File: src/rtl/load_store_unit.sv
// Byte-serial RISC-V load/store initiator driving a byte-wide memory port, little-endian order.
// Optional macro MISALIGN_TRAP_EN: misaligned lh/lhu/sh/lw/sw get an error response with no memory traffic.
module load_store_unit #(
  parameter int ADDR_WIDTH = 32
) (
  input  logic                  clk,
  input  logic                  reset,
  input  logic                  reqValid,
  output logic                  reqReady,
  input  logic                  reqWrite,
  input  logic [2:0]            funct3,
  input  logic [31:0]           reqAddr,
  input  logic [31:0]           reqWdata,
  output logic                  respValid,
  output logic [31:0]           respRdata,
  output logic                  respError,
  output logic                  memReq,
  output logic                  memWe,
  output logic [ADDR_WIDTH-1:0] memAddr,
  output logic [7:0]            memWdata,
  input  logic                  memAck,
  input  logic [7:0]            memRdata
);

  typedef enum logic [1:0] {
    IDLE   = 2'd0,
    ACCESS = 2'd1,
    RESP   = 2'd2
  } state_t;

  state_t                stateR, stateNxt;
  logic [ADDR_WIDTH-1:0] addrR, addrNxt;
  logic [31:0]           wdataR, wdataNxt;
  logic                  writeR, writeNxt;
  logic [2:0]            funct3R, funct3Nxt;
  logic [1:0]            lastIdxR, lastIdxNxt;
  logic [1:0]            idxR, idxNxt;
  logic [31:0]           assemblyR, assemblyNxt;
  logic                  memReqNxt, memWeNxt;
  logic [ADDR_WIDTH-1:0] memAddrNxt;
  logic [7:0]            memWdataNxt;
  logic                  respValidNxt, respErrorNxt;
  logic [31:0]           respRdataNxt;
  logic                  reqMisaligned;
  logic [1:0]            idxInc;

  function automatic logic [1:0] lastIndex(input logic [1:0] size);
    case (size)
      2'b00:   lastIndex = 2'd0;
      2'b01:   lastIndex = 2'd1;
      default: lastIndex = 2'd3;
    endcase
  endfunction

  function automatic logic [7:0] pickByte(input logic [31:0] word, input logic [1:0] idx);
    case (idx)
      2'd0:    pickByte = word[7:0];
      2'd1:    pickByte = word[15:8];
      2'd2:    pickByte = word[23:16];
      2'd3:    pickByte = word[31:24];
      default: pickByte = word[7:0];
    endcase
  endfunction

  function automatic logic [31:0] putByte(input logic [31:0] word, input logic [1:0] idx,
                                          input logic [7:0] b);
    putByte = word;
    case (idx)
      2'd0:    putByte[7:0]   = b;
      2'd1:    putByte[15:8]  = b;
      2'd2:    putByte[23:16] = b;
      2'd3:    putByte[31:24] = b;
      default: putByte[7:0]   = b;
    endcase
  endfunction

  function automatic logic [31:0] extendLoad(input logic [2:0] f3, input logic [31:0] word);
    case (f3)
      3'b000:  extendLoad = {{24{word[7]}}, word[7:0]};
      3'b001:  extendLoad = {{16{word[15]}}, word[15:0]};
      3'b100:  extendLoad = {24'd0, word[7:0]};
      3'b101:  extendLoad = {16'd0, word[15:0]};
      default: extendLoad = word;
    endcase
  endfunction

  // Unsigned variants exist only for loads; 011 and 11x are never legal.
  function automatic logic isLegal(input logic write, input logic [2:0] f3);
    case (f3)
      3'b000, 3'b001, 3'b010: isLegal = 1'b1;
      3'b100, 3'b101:         isLegal = ~write;
      default:                isLegal = 1'b0;
    endcase
  endfunction

`ifdef MISALIGN_TRAP_EN
  assign reqMisaligned = ((funct3[1:0] == 2'b01) && reqAddr[0]) ||
                         ((funct3[1:0] == 2'b10) && (reqAddr[1:0] != 2'b00));
`else
  assign reqMisaligned = 1'b0;
`endif

  assign reqReady = (stateR == IDLE);
  assign idxInc   = idxR + 2'd1;

  // Next-state and next-output decode; every output is computed here and registered below.
  always_comb begin
    stateNxt     = stateR;
    addrNxt      = addrR;
    wdataNxt     = wdataR;
    writeNxt     = writeR;
    funct3Nxt    = funct3R;
    lastIdxNxt   = lastIdxR;
    idxNxt       = idxR;
    assemblyNxt  = assemblyR;
    memReqNxt    = memReq;
    memWeNxt     = memWe;
    memAddrNxt   = memAddr;
    memWdataNxt  = memWdata;
    respValidNxt = 1'b0;
    respErrorNxt = respError;
    respRdataNxt = respRdata;
    case (stateR)
      IDLE: begin
        if (reqValid) begin
          addrNxt     = reqAddr[ADDR_WIDTH-1:0];
          wdataNxt    = reqWdata;
          writeNxt    = reqWrite;
          funct3Nxt   = funct3;
          lastIdxNxt  = lastIndex(funct3[1:0]);
          idxNxt      = 2'd0;
          assemblyNxt = 32'd0;
          if (!isLegal(reqWrite, funct3) || reqMisaligned) begin
            stateNxt     = RESP;
            respValidNxt = 1'b1;
            respErrorNxt = 1'b1;
            respRdataNxt = 32'd0;
          end else begin
            stateNxt    = ACCESS;
            memReqNxt   = 1'b1;
            memWeNxt    = reqWrite;
            memAddrNxt  = reqAddr[ADDR_WIDTH-1:0];
            memWdataNxt = reqWdata[7:0];
          end
        end else begin
          stateNxt = IDLE;
        end
      end
      ACCESS: begin
        if (memAck) begin
          if (writeR) begin
            assemblyNxt = assemblyR;
          end else begin
            assemblyNxt = putByte(assemblyR, idxR, memRdata);
          end
          if (idxR == lastIdxR) begin
            stateNxt     = RESP;
            memReqNxt    = 1'b0;
            memWeNxt     = 1'b0;
            respValidNxt = 1'b1;
            respErrorNxt = 1'b0;
            respRdataNxt = writeR ? 32'd0 : extendLoad(funct3R, assemblyNxt);
          end else begin
            idxNxt      = idxInc;
            memAddrNxt  = addrR + ADDR_WIDTH'(idxInc);
            memWdataNxt = pickByte(wdataR, idxInc);
          end
        end else begin
          stateNxt = ACCESS;
        end
      end
      RESP: begin
        stateNxt = IDLE;
      end
      default: begin
        stateNxt  = IDLE;
        memReqNxt = 1'b0;
        memWeNxt  = 1'b0;
      end
    endcase
  end

  // State, context and output registers with synchronous reset.
  always_ff @(posedge clk) begin
    if (reset) begin
      stateR    <= IDLE;
      addrR     <= {ADDR_WIDTH{1'b0}};
      wdataR    <= 32'd0;
      writeR    <= 1'b0;
      funct3R   <= 3'd0;
      lastIdxR  <= 2'd0;
      idxR      <= 2'd0;
      assemblyR <= 32'd0;
      memReq    <= 1'b0;
      memWe     <= 1'b0;
      memAddr   <= {ADDR_WIDTH{1'b0}};
      memWdata  <= 8'd0;
      respValid <= 1'b0;
      respRdata <= 32'd0;
      respError <= 1'b0;
    end else begin
      stateR    <= stateNxt;
      addrR     <= addrNxt;
      wdataR    <= wdataNxt;
      writeR    <= writeNxt;
      funct3R   <= funct3Nxt;
      lastIdxR  <= lastIdxNxt;
      idxR      <= idxNxt;
      assemblyR <= assemblyNxt;
      memReq    <= memReqNxt;
      memWe     <= memWeNxt;
      memAddr   <= memAddrNxt;
      memWdata  <= memWdataNxt;
      respValid <= respValidNxt;
      respRdata <= respRdataNxt;
      respError <= respErrorNxt;
    end
  end

endmodule

File: config.mk
export PLATFORM = ihp-sg13g2
export DESIGN_NAME = load_store_unit
export DESIGN_NICKNAME = d
export VERILOG_FILES = /design/src/rtl/load_store_unit.sv
export SDC_FILE = /design/constraint.sdc
export NUM_CORES = 1
export LEC_CHECK = 0
export ABC_AREA = 1
export BUFFER_PORTS_ARGS = -buffer_cell sg13g2_buf_2
export CAP_MARGIN = 40
export CORE_MARGIN = 22
export CORE_UTILIZATION = 36
export CTS_BUF_LIST = sg13g2_buf_16
export DETAILED_ROUTE_END_ITERATION = 16
export GPL_ROUTABILITY_DRIVEN = 0
export PLACE_DENSITY = 0.53
export SLEW_MARGIN = 25
export SYNTH_ARGS = -nofsm -noshare
export SYNTH_HDL_FRONTEND = slang
export SYNTH_SLANG_ARGS = --single-unit
export TNS_END_PERCENT = 20
File: constraint.sdc
create_clock -name clk -period 5.8 [get_ports clk]
set_input_delay 0.29 -clock clk [delete_from_list [all_inputs] [get_ports clk]]
set_output_delay 0.29 -clock clk [all_outputs]
set_load 0.01 [all_outputs]
==> out/metrics.yaml <==
clock_network:
  cts_buffers: 49
  cts_sinks: 181
  htree_levels: 5
  clkTransAtPathRegs_ps: 20
  cts-resized-gates: 0
  clk_latency_ps: 290
  clk_path_buf_depth: 3
  cts_root_buf: "buf_16"
  cts_tree: "built"
  postCtsSetupBuffers: 0
  hold_buffers: 0
setup_path:
  setup.worst_path.class: "flip-flop to flip-flop"
  cp.required_ps: 5960
  cp-start-kind: "flip-flop"
  crit_fanout: 8
  cp.arrival_ps: 2850
  cp-end-kind: "flip-flop"
final_layout:
  fill_cells: 2764
  drive_gt1_share_pct: 13.9
  finalNetCount: 1589
  area_delta_synth_final_pct: 31.1
  diodes: 0
  seq_area_um2: 8870
  multi_input_area_um2: 6430
  fin_area_um2: 21700
  utilization_pct: 47.8
floorplanning:
  taps: 0
  die_w_um: 258
  dieArea_um2: 66700
  die_h_um: 258
  initial_core_util_pct: 36.5
  row_count: 56
  coreArea_um2: 45300
  num_io_pins: 157
sta:
  finalClockSkew_ps: 6.21
  hold_viol: 0
  finalWorstSetupSlack_ps: 3110
  slew_viol_final: 0
  fin_crit_ps: 2690
  relSlewSlack_pct: 79.0
  worstMarginPinSlew_ps: 525
  drv_fanout: 1
  post-route-period-util_pct: 46.4
  setup_viol: 0
  fin_tns_setup_ps: 0
  fmax_mhz: 372
  rsz0062_at_grt: "no"
yosys:
  synthTopCellsByCount: "236 x a21oi_1, 181 x dfrbpq_1, 159 x o21ai_1"
  synth-main-ff-cell: "dfrbpq_1"
  yosysMostFrequentCell: "a21oi_1"
  syn_area_per_cell_um2: 15.1
  synth-compound-area-share_pct: 24.0
  synth.area.top_cells: "dfrbpq_1 54%, a21oi_1 13%, o21ai_1 8.7%, nand2_1 6.9%, inv_1 3.6%"
  ys_seq_area_share_pct: 53.7
  synth.top_cell.area_share_pct: 53.7
  synth_comb_area_leader: "compound AO/OA/AOI/OAI gates"
  yosysWarnings: 1
  synth_area_um2: 16500
  synth_top_cell_by_area: "dfrbpq_1"
  syn_inst: 1097
  synth_seq_cells: 181
  synth-xor-area-share_pct: 1.41
  synthSimpleGateAreaFrac_pct: 13.4
  synth_cell_types: 23
  synthMuxAreaShare_pct: 0
routing:
  wl_per_cell_um: 24.7
  via_per_inst: 5.30
  initialDrtViolationCount: 342
  postRouteWirelength_um: 37400
  drtAntennaViolNets: 0
  route.detailed.drc: 0
  dr.pass1.iters: 4
  vias: 8039
global_routing:
  grt_use_total_pct: 7.57
  antenna_found_initial: 0
  grt_pass1_wl_um: 58200
  grt_pass1_vias: 8585
  grt-ovfl-total: 0
  grt_max_degree: 17
power:
  power_per_cell_area_nw_per_um2: 176
  total_power_w: 0.00380
  leakage_nw: 1590
  ir_worst_vdd_uv: 3660
place:
  placed_area_um2: 19400
  dp_hpwl_um: 29500
  place_ws_ps: 3070
  portBuffers: 156
outcome:
  violations: "fanout limit"
  run_status: "complete, but fails checks"
worst_hold_path:
  hp-class: "input port to flip-flop"
job:
  maxCapViolations: 0
-- through the flow --
stage | hold WS (ps) | std cells
after floorplan | 266 | 1277
after global placement | 277 | 1458
after detailed placement | 278 | 1458
after CTS | 174 | 1518
after global routing | 187 | 1518
final | 208 | 1518
-- worst max-delay path, cell delays in order, from the launching register on --
cell	delay, ps
dfrbpq_1	270
xnor2_1	150
nor2_1	120
a21oi_2	70
nor3_2	100
nand4_1	260
nor3_2	210
nand4_1	360
nor3_2	220
nand4_1	240
nor3_2	220
nand2_2	80
xnor2_1	110
o21ai_1	100
a21oi_1	70
-- cell usage in the layout (no fill, tap or decap), types with 2 or more instances in the layout --
cell,Yosys,routed
nand2_1,156,156
nor3_1,14,14
tiehi,1,181
a21o_1,15,15
nand3_1,11,11
nand2b_1,33,33
xnor2_1,16,16
buf_16,0,49
a22oi_1,17,17
nor2b_1,2,2
dfrbpq_1,181,181
o21ai_1,159,159
nor2_1,53,53
a21oi_1,236,236
inv_1,109,120
buf_1,76,105
nor3_2,4,4
nand4_1,5,5
buf_2,0,156
and2_1,2,2
-- logic make-up (layout without fill, tap and decap cells) --
logic type,after synthesis,count (layout)
AOI/OAI and AO/OA,428,428
DFF,181,181
other,1,181
and+or+nand+nor,282,282
xor gates and xnor gates,16,16
buffers and inverters,189,430
-- final timing paths --
kind	depth (start not counted)	slack [ps]	from	end
min reg2reg	2	280	wdataR[20]	wdataR[20]
max reg2reg	14	3110	idxR[1]	memAddr[30]
max	14	3110	idxR[1]	memAddr[30]
min	3	210	reqWdata[20]	wdataR[20]
-- sequential cells by signal (all words and copies together), names as in the netlist --
name	flops
addrR	32
assemblyR	32
memAddr	32
respRdata	32
wdataR	32
memWdata	8
funct3R	3
idxR	2
stateR	2
lastIdxR	1
memReq	1
memWe	1
respError	1
respValid	1
writeR	1
-- area by class of cell --
class | instances | share of cell area [%]
Clock buffer | 49 | 10.3
Clock inverter | 11 | 0.276
Inverter | 109 | 2.74
Multi-Input combinational cell | 726 | 29.7
Sequential cell | 181 | 40.9
Tie cell | 181 | 6.06
Timing Repair Buffer | 261 | 10.1
-- routing by layer --
layer / part of all wire (%) / GRT usage, % / wire, µm / up-vias
Metal1: - / - / - / 4457
Metal4: 0.75 / 0 / 280 / 0
Metal2: 52 / 18.2 / 19400 / 3549
Metal3: 47 / 12.7 / 17700 / 33
Metal5: 0 / 0 / 0 / -
-- where the power goes --
group	switching [W]	internal (W)
Sequential	0.0000272	0.00179
Combinational	0.000177	0.0000913
Clock	0.000486	0.00123
No activity file was read; power rests on OpenSTA's default activity.
